--- src/rtl/window_3x3_gen.sv ---
// Streaming 3x3 window generator: two row buffers feed a 3x3 register array.
// Define WINDOW_FRAME_FLAGS_EN to add the sof_o/eof_o frame markers.
module window_3x3_gen #(
   parameter int DATA_WIDTH = 8,
   parameter int IMG_WIDTH  = 32,
   parameter int IMG_HEIGHT = 32
) (
   input  logic                         clk,
   input  logic                         rst,
   input  logic                         valid_i,
   input  logic signed [DATA_WIDTH-1:0] data_i,
   output logic                         valid_o,
   output logic signed [DATA_WIDTH-1:0] data_o [9]
`ifdef WINDOW_FRAME_FLAGS_EN
   ,
   output logic                         sof_o,
   output logic                         eof_o
`endif
);
   localparam int CW = $clog2(IMG_WIDTH);
   localparam int RW = $clog2(IMG_HEIGHT);

   logic [CW-1:0] col_q, col_d;
   logic [RW-1:0] row_q, row_d;
   logic          col_last, row_last, win_ok;
   logic          valid_q;

   logic signed [DATA_WIDTH-1:0] lb0_q [IMG_WIDTH];
   logic signed [DATA_WIDTH-1:0] lb1_q [IMG_WIDTH];
   logic signed [DATA_WIDTH-1:0] lb0_rd, lb1_rd;
   logic signed [DATA_WIDTH-1:0] win_q [9];
   logic signed [DATA_WIDTH-1:0] win_d [9];

   assign col_last = (col_q == CW'(IMG_WIDTH - 1));
   assign row_last = (row_q == RW'(IMG_HEIGHT - 1));
   assign win_ok   = valid_i && (row_q >= RW'(2)) && (col_q >= CW'(2));
   assign lb0_rd   = lb0_q[col_q];
   assign lb1_rd   = lb1_q[col_q];

   always_comb begin
      col_d = col_q;
      row_d = row_q;
      if (valid_i) begin
         if (col_last) begin
            col_d = '0;
            row_d = row_last ? '0 : row_q + RW'(1);
         end else begin
            col_d = col_q + CW'(1);
         end
      end
   end

   // New right column holds rows r-2, r-1, r at the current column
   always_comb begin
      for (int i = 0; i < 9; i++) win_d[i] = win_q[i];
      if (valid_i) begin
         for (int r = 0; r < 3; r++) begin
            win_d[3*r]   = win_q[3*r+1];
            win_d[3*r+1] = win_q[3*r+2];
         end
         win_d[2] = lb1_rd;
         win_d[5] = lb0_rd;
         win_d[8] = data_i;
      end
   end

   always_ff @(posedge clk) begin
      if (rst) begin
         col_q   <= '0;
         row_q   <= '0;
         valid_q <= 1'b0;
         for (int i = 0; i < 9; i++) win_q[i] <= '0;
      end else begin
         col_q   <= col_d;
         row_q   <= row_d;
         valid_q <= win_ok;
         for (int i = 0; i < 9; i++) win_q[i] <= win_d[i];
      end
   end

   // Line buffers are never cleared; rows 0 and 1 refill them before use
   always_ff @(posedge clk) begin
      if (valid_i) begin
         lb1_q[col_q] <= lb0_q[col_q];
         lb0_q[col_q] <= data_i;
      end
   end

   assign valid_o = valid_q;
   assign data_o  = win_q;

`ifdef WINDOW_FRAME_FLAGS_EN
   logic sof_q, eof_q;

   always_ff @(posedge clk) begin
      if (rst) begin
         sof_q <= 1'b0;
         eof_q <= 1'b0;
      end else begin
         sof_q <= valid_i && (row_q == RW'(2)) && (col_q == CW'(2));
         eof_q <= valid_i && row_last && col_last;
      end
   end

   assign sof_o = sof_q;
   assign eof_o = eof_q;
`endif

endmodule

--- config.mk ---
export PLATFORM = ihp-sg13g2
export DESIGN_NAME = window_3x3_gen
export DESIGN_NICKNAME = d
export VERILOG_FILES = /design/src/rtl/window_3x3_gen.sv
export SDC_FILE = /design/constraint.sdc
export NUM_CORES = 1
export LEC_CHECK = 0
export ABC_CLOCK_PERIOD_IN_PS = 2400
export BUFFER_PORTS_ARGS = -buffer_cell sg13g2_buf_4
export CORE_MARGIN = 20
export CORE_UTILIZATION = 34
export CTS_CLUSTER_SIZE = 8
export DETAILED_ROUTE_END_ITERATION = 6
export PLACE_DENSITY = 0.48
export REMOVE_ABC_BUFFERS = 1
export SETUP_SLACK_MARGIN = 0.02
export SYNTH_ARGS = -nofsm -noshare
export SYNTH_HDL_FRONTEND = slang
export SYNTH_SLANG_ARGS = --single-unit
--- constraint.sdc ---
create_clock -name clk -period 2.4 [get_ports clk]
set_input_delay 0.24 -clock clk [delete_from_list [all_inputs] [get_ports clk]]
set_output_delay 0.24 -clock clk [all_outputs]
set_load 0.01 [all_outputs]
### After elaboration in Yosys (flattened, before gate mapping)

Memories as Yosys holds them, arrays and structs flattened. A register that Yosys moved wholly into a read port is not among the register bits.
Index checks and enable logic that the tools add are counted.

* $add $sub $neg: 2
* magnitude comparators: 2
* eq/ne operators: 2
* mux-type cells: 6
* reduce and logical (&&, ||, !) cells: 3

Operators with widths (count)
* 5-bit two-way mux: 4
* 5-bit by 1-bit adder with 5-bit output, second input constant: 2
* 5-bit equality test, second input constant: 2
* 5-bit by 2-bit >= comparator with 1-bit output, second input constant: 2
* 1-bit logical AND: 2
* 1-bit two-way mux: 2
* 2-bit AND reduction: 1

* flip-flop bits (word level): 75
* bits in writable memories: 512
* input port bits: 11
* output and inout bits: 73
* logic and storage cells: 28
* memories kept: 2

Memories
* lb0_q: depth 32, bits a word 8, read ports 1, clocked after memory_dff 1, write ports 1, RTL line 28 `logic signed [DATA_WIDTH-1:0] lb0_q [IMG_WIDTH];`
* lb1_q: depth 32, bits a word 8, read ports 1, clocked after memory_dff 1, write ports 1, RTL line 29 `logic signed [DATA_WIDTH-1:0] lb1_q [IMG_WIDTH];`

### Logic depth before layout (Yosys ltp)

Gate-level depths: netlist of the first run.

* depth after elaboration: 4
* mapped depth: 11
* depth with buffers taken out: 5

### Worst setup path before layout of the first run

Ideal clock, no wire load.

* path type: register to register
* start point: register (tool-made name)
* end point: register win_q, in the netlist data_o[31], read port of lb0_q
* setup time: 0.127 ns
* arrival time: 1.216 ns
* data required time: 2.273 ns
* path slack: 1.057 ns
* stages on the path, launching flop included: 11
* path buffers: 5
* period minus slack after synthesis: 1.343 ns
* path through: dfrbpq_1 -> buf_8 -> buf_16 -> buf_16 -> mux2_1 -> mux4_1 -> a22oi_1 -> and4_1 -> buf_8 -> buf_16 -> a21oi_2

RTL lines
* to (decl): RTL line 31 `logic signed [DATA_WIDTH-1:0] win_q [9];`

==> results.md, run 1 <==
- Reported max-cap violation count: 0
- Port bufs: 83
- # Taps: 0
- Via density: 5.827
- Max-fanout violation count: 1
- Final Hold Vio Count: 0
- Initial antenna violation count: 2
- Synth top area share: 57.24%
- Routed len/inst: 33.30 µm
- Cts bufs inserted: 92
- DRC Markers: 0
- ANT nets after route: 0
- Initial Utilization: 34.30%
- Most frequent cells in the layout: dfrbpq_1 (600), tiehi (600), nand2_1 (420), mux2_1 (343), o21ai_1 (306)
- Drt pass-1 iters: 4
- Seq/Total Area, Yosys: 57.24%
- Setup Viol. Count Final: 0
- Total Routed Length: 104.7 mm
- Vias: 18310
- Synth cell types: 37
- Peak VDD IR: 0.008116 V
- Final period util: 86.95%
- Clock Path Buffers: 3
- Slew HR: 80.40%
- CTS tree: done
- Clock root buffer: buf_16
- Nature of the critical path endpoint: flip-flop
- Synthesized instance count: 2321
- Hpwl dp: 79.54 mm
- Status: finished, violations left
- WP data arrival: 2.29 ns
- Clock skew: 0.01061 ns
- Failing checks: max-fanout violations
- H-tree levels: 4
- Post-synth top area cell: dfrbpq_1
- Core Region: 149700 µm²
- Largest net degree at the start of global routing: 17
- Synth area leaders: dfrbpq_1 (57%), mux2_1 (12%), mux4_1 (7.3%)
- Pwr dens: 421.8 nW/µm²
- Register bit total from synthesis: 600
- Core Rows: 102
- Clock sink count: 600
- Worst min path class: in2reg
- CP required: 2.61 ns
- Final #Nets: 3150
- Max frequency: 479.2 MHz
- Post-synthesis cell area: 51350 µm²
- GRT overflow: 0
- Global-route wire length before repair: 154.1 mm
- Critical Path Start Type: flip-flop
- Clock-pin slew on the worst setup and hold paths: 0.03 ns
- Critical path peak fanout: 8
- Leak pwr: 5944 nW
- Die width: 428.6 µm
- Hold_buf cts: 0
- Fillers: 8951
- Slew Viols, Final: 0
- Fin util: 40.26%
- Fin Hold WS: 0.1149 ns
- Initial drt markers: 687
- IO Pins: 84
- Vias in the first global route: 19710
- Worst skew pair latency: 0.34 ns
- Slew @ Worst Pin: 0.4915 ns
- Share of layout cells above drive strength 1: 7.543%
- RSZ-0062 raised after global routing: false
- Main flop type after synthesis: dfrbpq_1
- Cts repair resizes: 0
- RD Place Congestion: 0.4797
- Min cycle time layout: 2.087 ns
- Syn avg cell area: 22.12 µm²
- Ys Warns: 1
- Post-CTS Setup Bufs: 0
- Setup CP Type: reg2reg
- Die Y: 428.6 µm
- GRT Overall Usage: 7.379%
- Die area: 183700 µm²
- Synthesis-to-finish area growth: 17.38%
## cells by family after synthesis
kind of cell | count (synthesis) | share of synthesized area [%]
XOR/XNOR | 8 | 0.2261
AND/OR/NAND/NOR | 608 | 9.219
other | 1 | 0.01413
buffers and inverters | 265 | 6.777
AO/OA/AOI/OAI | 398 | 7.133
multiplexers | 441 | 19.39
flip-flops | 600 | 57.24
## per-layer routing
layer,routed length [µm],vias up,global-route usage (%)
Metal5,0,-,0
Metal4,1232,0,0.07722
Metal3,48810,162,12.63
Metal2,54630,8475,17.22
Metal1,-,9676,-
## worst max-delay path, stage by stage, from the launching register on
cell	delay (ns)
dfrbpq_1	0.32
buf_8	0.16
buf_4	0.16
buf_1	0.19
mux4_1	0.16
nor2_1	0.06
o21ai_1	0.11
nand4_1	0.23
buf_2	0.23
buf_1	0.19
o21ai_1	0.13
## report_power, final
group	internal (mW)	switching (mW)	total (mW)
Combinational	0.894	1.09	1.99
Clock	5.87	3.05	8.92
Sequential	14.3	0.215	14.5
## cell type report
cell class	count	area (µm²)	share of cell area, %
multi-input combinational	1455	18470	30.64
sequential	600	29390	48.76
antenna	1	5.443	0.009030
tie	600	4355	7.224
timing repair buffer	382	3607	5.984
clock buffer	97	4400	7.300
inverter	8	45.36	0.07525
## synthesized netlist by cell type (all sizes together) (4+ instances only)
cell type and instances:
nand4 9, a21oi 75, nand3 4, mux4 98, dfrbpq 600, o21ai 306, nand2 420, nor2 71
buf 257, nor2b 12, xnor2 5, and2 6, a22oi 12, nor4 12, or2 10, a221oi 4
nor3 18, nand2b 38, mux2 343, inv 8
## path summary, 6_finish.rpt
| kind | startpoint | endpoint | slack (ns) | cells past startpoint |
|---|---|---|---|---|
| hold reg to reg | lb1_q[12][0]$_DFFE_PP_ | lb1_q[12][0]$_DFFE_PP_ | 0.28 | 2 |
| setup / recovery | flip-flop | lb1_q[25][3]$_DFFE_PP_ | 0.31 | 10 |
| hold / removal | data_i[1] | lb0_q[23][1]$_DFFE_PP_ | 0.11 | 2 |
| setup reg to reg | flip-flop | lb1_q[25][3]$_DFFE_PP_ | 0.31 | 10 |
## registers in the layout (all words and copies together) (netlist names), named ones only
signal and flops:
data_o 72, lb0_q 256, valid_o 1, lb1_q 256
col_q 5, row_q 5
## per-stage QoR
stage / total power [mW] / area [µm²] / setup slack (ns) / cells / setup TNS [ns]
global route: 26.16 / 60270 / 0.1388 / 3142 / 0
floorplan: 15.85 / 52260 / -0.9160 / 2663 / -262.02
global placement: 16.59 / 55870 / 0.3570 / 3045 / 0
finish: 25.43 / 60280 / 0.3132 / 3143 / 0
detailed placement: 16.63 / 55870 / 0.3130 / 3045 / 0
CTS: 25.58 / 60270 / 0.2792 / 3142 / 0
No activity file was read; power rests on OpenSTA's default activity.
==> inputs of run 2 (changes only) <==
--- a/config.mk
+++ b/config.mk
@@ -11,7 +11,6 @@
 export CORE_UTILIZATION = 34
 export CTS_CLUSTER_SIZE = 8
 export DETAILED_ROUTE_END_ITERATION = 6
-export PLACE_DENSITY = 0.48
 export REMOVE_ABC_BUFFERS = 1
 export SETUP_SLACK_MARGIN = 0.02
 export SYNTH_ARGS = -nofsm -noshare
==> constraint.sdc (replaced) <==
create_clock -name clk -period 2.4 [get_ports clk]
set_input_delay 0.24 -clock clk [delete_from_list [all_inputs] [get_ports clk]]
set_output_delay 0.24 -clock clk [all_outputs]
set_load 0.05 [all_outputs]
==> run 2 against run 1 <==
Effect of this change: the flow still finishes with violations (max-fanout violations); register-to-register slack lost 0.06 ns; non-clock buffer count rose by 7; global-route usage down 0.57 points; fmax is 2.9% lower; total power about the same; die area is the same; clock skew up 0.0019 ns; design area about the same.
==> results.md, run 2 (same netlist as run 1, synthesis figures left out) <==
- Setup Viol. Count Final: 0
- Slew HR: 72.62%
- Max frequency: 465.1 MHz
- Routed len/inst: 30.73 µm
- Min cycle time layout: 2.150 ns
- Core Rows: 102
- Status: finished, violations left
- Vias: 18340
- Final setup margin: 0.2501 ns
- Nature of the critical path endpoint: flip-flop
- Pint: 21.06 mW
- Peak VDD IR: 0.01118 V
- Worst skew pair latency: 0.34 ns
- Setup crit end: lb1_q[8][6]$_DFFE_PP_
- Clock Path Buffers: 3
- CTS tree: done
- Clock root buffer: buf_16
- Critical path peak fanout: 8
- Psw: 4.337 mW
- # Taps: 0
- Share of layout cells above drive strength 1: 7.621%
- Via density: 5.825
- Pre-CTS WS: 0.1999 ns
- Most frequent cells in the layout: dfrbpq_1 (600), tiehi (600), nand2_1 (420), mux2_1 (343), o21ai_1 (306)
- DRC Markers: 0
- GRT Overall Usage: 6.809%
- Setup CP Type: reg2reg
- Hpwl dp: 72.63 mm
- Vias in the first global route: 19340
- Total Routed Length: 96.76 mm
- Final period util: 89.58%
- Fin util: 40.29%
- Final #Nets: 3157
- Slew Viols, Final: 0
- Core Region: 149700 µm²
- Die width: 428.6 µm
- Reg power frac: 57.1%
- Cts repair resizes: 0
- Reg2Reg Depth: 10
- Global-route wire length before repair: 144.6 mm
- CP required: 2.61 ns
- Reported max-cap violation count: 0
- H-tree levels: 4
- Failing checks: max-fanout violations
- Cts bufs inserted: 92
- RSZ-0062 raised after global routing: false
- RD Place Congestion: 0.4705
- Clock network power share: 34.9%
- ANT nets after route: 0
- Comb power frac: 8.0%
- Critical Path Start Type: flip-flop
- Die area: 183700 µm²
- Largest net degree at the start of global routing: 17
- RR Endpoint: lb1_q[8][6]$_DFFE_PP_
- Final non-filler cell area: 60320 µm²
- Port bufs: 83
- WP data arrival: 2.36 ns
- Final Hold Vio Count: 0
- R2r setup slk: 0.25 ns
- Sw Ratio: 17.07%
- Initial antenna violation count: 0
- Drt pass-1 iters: 4
- Die Y: 428.6 µm
- Initial Utilization: 34.30%
- Initial drt markers: 831
- Leak pwr: 5967 nW
- Pwr dens: 421.1 nW/µm²
- Inserted Diodes: 0
- Synthesis-to-finish area growth: 17.47%
- Max-fanout violation count: 1
- Clock-pin slew on the worst setup and hold paths: 0.02 ns
- Placed instance area: 55880 µm²
- Hold path depth: 2
- Clock skew: 0.01246 ns
- IO Pins: 84
- Worst min path class: in2reg
- GRT overflow: 0
- Slew @ Worst Pin: 0.6864 ns
- Clock sink count: 600
## run 2: cell types whose count changed in the layout (fill, tap and decap cells not counted)
cell / change
buf_1: +3
buf_8: +2
buf_4: -8
dlygate4sd3_1: +1
buf_2: +9
antennanp: -1
## run 2: final cells by class
| class | instances | area, µm² |
|---|---|---|
| multi-input cells | 1455 | 18470 |
| fillers | 8852 | 89400 |
| tie cells | 600 | 4355 |
| repair buffers | 389 | 3658 |
| clock buffers | 97 | 4400 |
| inverters | 8 | 45.36 |
| flip-flops and latches | 600 | 29390 |
## run 2: how the worst min path moves through the flow
stage                                       from                      to  slack (ns)
after floorplan           lb1_q[12][6]$_DFFE_PP_  lb1_q[12][6]$_DFFE_PP_        0.26
after global placement    lb1_q[25][1]$_DFFE_PP_  lb1_q[25][1]$_DFFE_PP_        0.27
after detailed placement  lb1_q[12][4]$_DFFE_PP_  lb1_q[12][4]$_DFFE_PP_        0.28
after CTS                              data_i[2]  lb0_q[21][2]$_DFFE_PP_        0.04
after global routing                   data_i[1]   lb0_q[7][1]$_DFFE_PP_        0.02
final                                  data_i[1]   lb0_q[5][1]$_DFFE_PP_        0.12
## run 2: layer usage
layer   global-route usage, %  part of all wire, %  wire (µm)
Metal5                      0                0.029         28
Metal3                  11.51                   46      44540
Metal2                  16.06                   53      50830
Metal4                0.08176                  1.4       1351
## run 2: power groups by stage
| stage | clock network (mW) | logic [mW] | registers (mW) |
|---|---|---|---|
| final | 8.85 | 2.04 | 14.5 |
| after floorplan | 0 | 1.21 | 14.7 |
| after global placement | 0 | 2.01 | 14.6 |
| after CTS | 8.94 | 2.04 | 14.5 |
| after detailed placement | 0 | 2.03 | 14.6 |
| after global routing | 9.28 | 2.23 | 14.6 |
## run 2: timing repair
action                                  in CTS  in global routing
hold buffers                                 1                  0
endpoints found under the setup margin       0                  6
hold endpoints to repair                     1                  0
setup buffers                                0                  2
## run 2: through the flow
stage | setup TNS, ns | hold WS, ns | total power [mW] | cells
floorplan | -262.02 | 0.2622 | 15.94 | 2663
global placement | 0 | 0.2704 | 16.63 | 3049
detailed placement | 0 | 0.2754 | 16.65 | 3049
CTS | 0 | 0.04248 | 25.49 | 3147
global route | 0 | 0.01692 | 26.06 | 3149
finish | 0 | 0.1187 | 25.40 | 3149
## run 2: critical path: stages, from the launching register on
cell and delay, ns:
dfrbpq_1 0.27, buf_1 0.15, buf_1 0.23, buf_1 0.21
nand2b_1 0.10, o21ai_1 0.06, mux4_1 0.23, mux4_1 0.26
buf_2 0.21, buf_1 0.20, o21ai_1 0.09
==> inputs of run 3 (changes only) <==
--- a/config.mk
+++ b/config.mk
@@ -5,7 +5,7 @@
 export SDC_FILE = /design/constraint.sdc
 export NUM_CORES = 1
 export LEC_CHECK = 0
-export ABC_CLOCK_PERIOD_IN_PS = 2400
+export ABC_CLOCK_PERIOD_IN_PS = 2200
 export BUFFER_PORTS_ARGS = -buffer_cell sg13g2_buf_4
 export CORE_MARGIN = 20
 export CORE_UTILIZATION = 34
==> constraint.sdc (replaced) <==
create_clock -name clk -period 2.2 [get_ports clk]
set_input_delay 0.22 -clock clk [delete_from_list [all_inputs] [get_ports clk]]
set_output_delay 0.22 -clock clk [all_outputs]
set_load 0.05 [all_outputs]
==> run 3 against run 2 <==
Effect of this change: the flow still finishes with violations (max-fanout violations); via count rose by 0.28%; setup slack got worse by 0.058 ns; design area rose by 0.93%; register-to-register slack got worse by 0.06 ns; global-route usage rose by 0.075 points; critical path type unchanged; largest cell class unchanged; largest power group unchanged.
==> results.md, run 3 (same netlist as run 1, synthesis figures left out) <==
- Worst min path class: in2reg
- Leak pwr: 5941 nW
- Core Region: 149700 µm²
- Clock root buffer: buf_16
- Pint: 23.06 mW
- Final setup margin: 0.1919 ns
- IO Pins: 84
- Slew HR: 83.89%
- GRT overflow: 0
- Clock skew: 0.03865 ns
- Slew Viols, Final: 0
- Setup CP Type: reg2reg
- Core Rows: 102
- Slew @ Worst Pin: 0.4038 ns
- Critical Path Start Type: flip-flop
- Inserted Diodes: 0
- Most frequent cells in the layout: tiehi (600), dfrbpq_1 (599), nand2_1 (420), mux2_1 (343), o21ai_1 (306)
- DRC Markers: 0
- Final Hold Vio Count: 0
- Hold worst-path end: col_q[0]$_SDFFE_PP0P_
- Pwr dens: 457.7 nW/µm²
- Share of layout cells above drive strength 1: 8.965%
- Hpwl dp: 73.35 mm
- Max-fanout violation count: 1
- Final period util: 91.28%
- Clock network power share: 34.8%
- Sw Ratio: 17.23%
- Setup Viol. Count Final: 0
- Final #Nets: 3187
- Drt pass-1 iters: 4
- Most common cell after layout, fill and taps aside: tiehi
- Psw: 4.801 mW
- Placed instance area: 56260 µm²
- Via density: 5.786
- RSZ-0062 raised after global routing: true
- Port bufs: 83
- Fin util: 40.67%
- Hold path depth: 3
- Clock Path Buffers: 3
- Worst Min Path Start: valid_i
- Die area: 183700 µm²
- Min cycle time layout: 2.008 ns
- Reg2Reg Depth: 9
- Initial Utilization: 34.30%
- WP data arrival: 2.21 ns
- H-tree levels: 4
- ANT nets after route: 0
- Fin cells: 3179
- Global-route wire length before repair: 146.1 mm
- Largest net degree at the start of global routing: 17
- RD Place Congestion: 0.4710
- Status: finished, violations left
- CTS tree: done
- Failing checks: max-fanout violations
- R2r setup slk: 0.19 ns
- Clock sink count: 600
- Cts bufs inserted: 92
- Nature of the critical path endpoint: flip-flop
- Total Routed Length: 97.96 mm
- Initial antenna violation count: 0
- Fin Hold WS: 0.2119 ns
- # Taps: 0
- Setup Total Neg Slack: 0 ns
- RR Endpoint: data_o[25]$_SDFFE_PP0P_
- Reg power frac: 56.8%
- Pre-CTS WS: 0.002804 ns
- GRT Overall Usage: 6.884%
- Vias in the first global route: 19480
- Fillers: 8824
- Worst skew pair latency: 0.36 ns
- Final non-filler cell area: 60880 µm²
- Total Power: 27.87 mW
- Vias: 18390
- Initial drt markers: 755
- CP required: 2.41 ns
- Die width: 428.6 µm
- Routed len/inst: 30.81 µm
- Comb power frac: 8.4%
- Die Y: 428.6 µm
- Max frequency: 498.0 MHz
- DP Cell Count: 3071
- Peak VDD IR: 0.02508 V
- Critical path peak fanout: 8
- Synthesis-to-finish area growth: 18.56%
- Clock-pin slew on the worst setup and hold paths: 0.03 ns
- Reported max-cap violation count: 0
## run 3: cell types whose count changed in the layout (fill, tap and decap cells not counted), sizes merged
cell	delta
buf	+22
dlygate4sd3	+8
## run 3: cell type report
| type | instances | area, µm² | share of cell area, % |
|---|---|---|---|
| inverters | 8 | 45.36 | 0.07450 |
| multi-input cells | 1455 | 18470 | 30.34 |
| flip-flops and latches | 600 | 29400 | 48.28 |
| repair buffers | 419 | 4218 | 6.929 |
| tie cells | 600 | 4355 | 7.152 |
| clock buffers | 97 | 4400 | 7.227 |
## run 3: how the worst max path moves through the flow
stage                                from                 endpoint  cells past startpoint
CTS                             flip-flop    lb1_q[7][6]$_DFFE_PP_                     10
global route                    flip-flop   lb1_q[14][2]$_DFFE_PP_                     10
floorplan           col_q[1]$_SDFFE_PP0P_   lb0_q[23][0]$_DFFE_PP_                      3
detailed placement              flip-flop    lb1_q[5][0]$_DFFE_PP_                      7
global placement                flip-flop    lb1_q[5][0]$_DFFE_PP_                      7
finish                          flip-flop  data_o[25]$_SDFFE_PP0P_                      9
## run 3: power by group through the flow
stage          Clock (mW)  Sequential, mW  Combinational [mW]
2_1_floorplan           0            16.1                1.32
3_3_place_gp            0            15.9                2.27
3_5_place_dp            0            16.0                2.30
4_1_cts              9.76            15.8                2.32
5_1_grt              10.2            15.9                2.55
6_report             9.69            15.8                2.34
## run 3: critical path: stages (launching register included)
cell	delay [ns]
dfrbpq_1	0.25
buf_1	0.14
buf_1	0.31
mux4_1	0.32
nand2_1	0.05
a21oi_1	0.13
nor4_2	0.20
buf_8	0.14
buf_1	0.22
a21oi_1	0.11
## run 3: layer usage
metal	share of wire (%)	wire (µm)	GRT usage (%)
Metal5	0.022	22	0
Metal3	46	45070	11.66
Metal4	1.5	1453	0
Metal2	52	51410	16.29
## run 3: what timing repair did
action,4_1_cts,5_1_grt
hold buffers,2,7
gates resized for setup,0,23
endpoints found under the setup margin,11,155
endpoints found under the hold margin,5,30
cloned,0,0
pin swaps,1,2
setup buffers,2,0
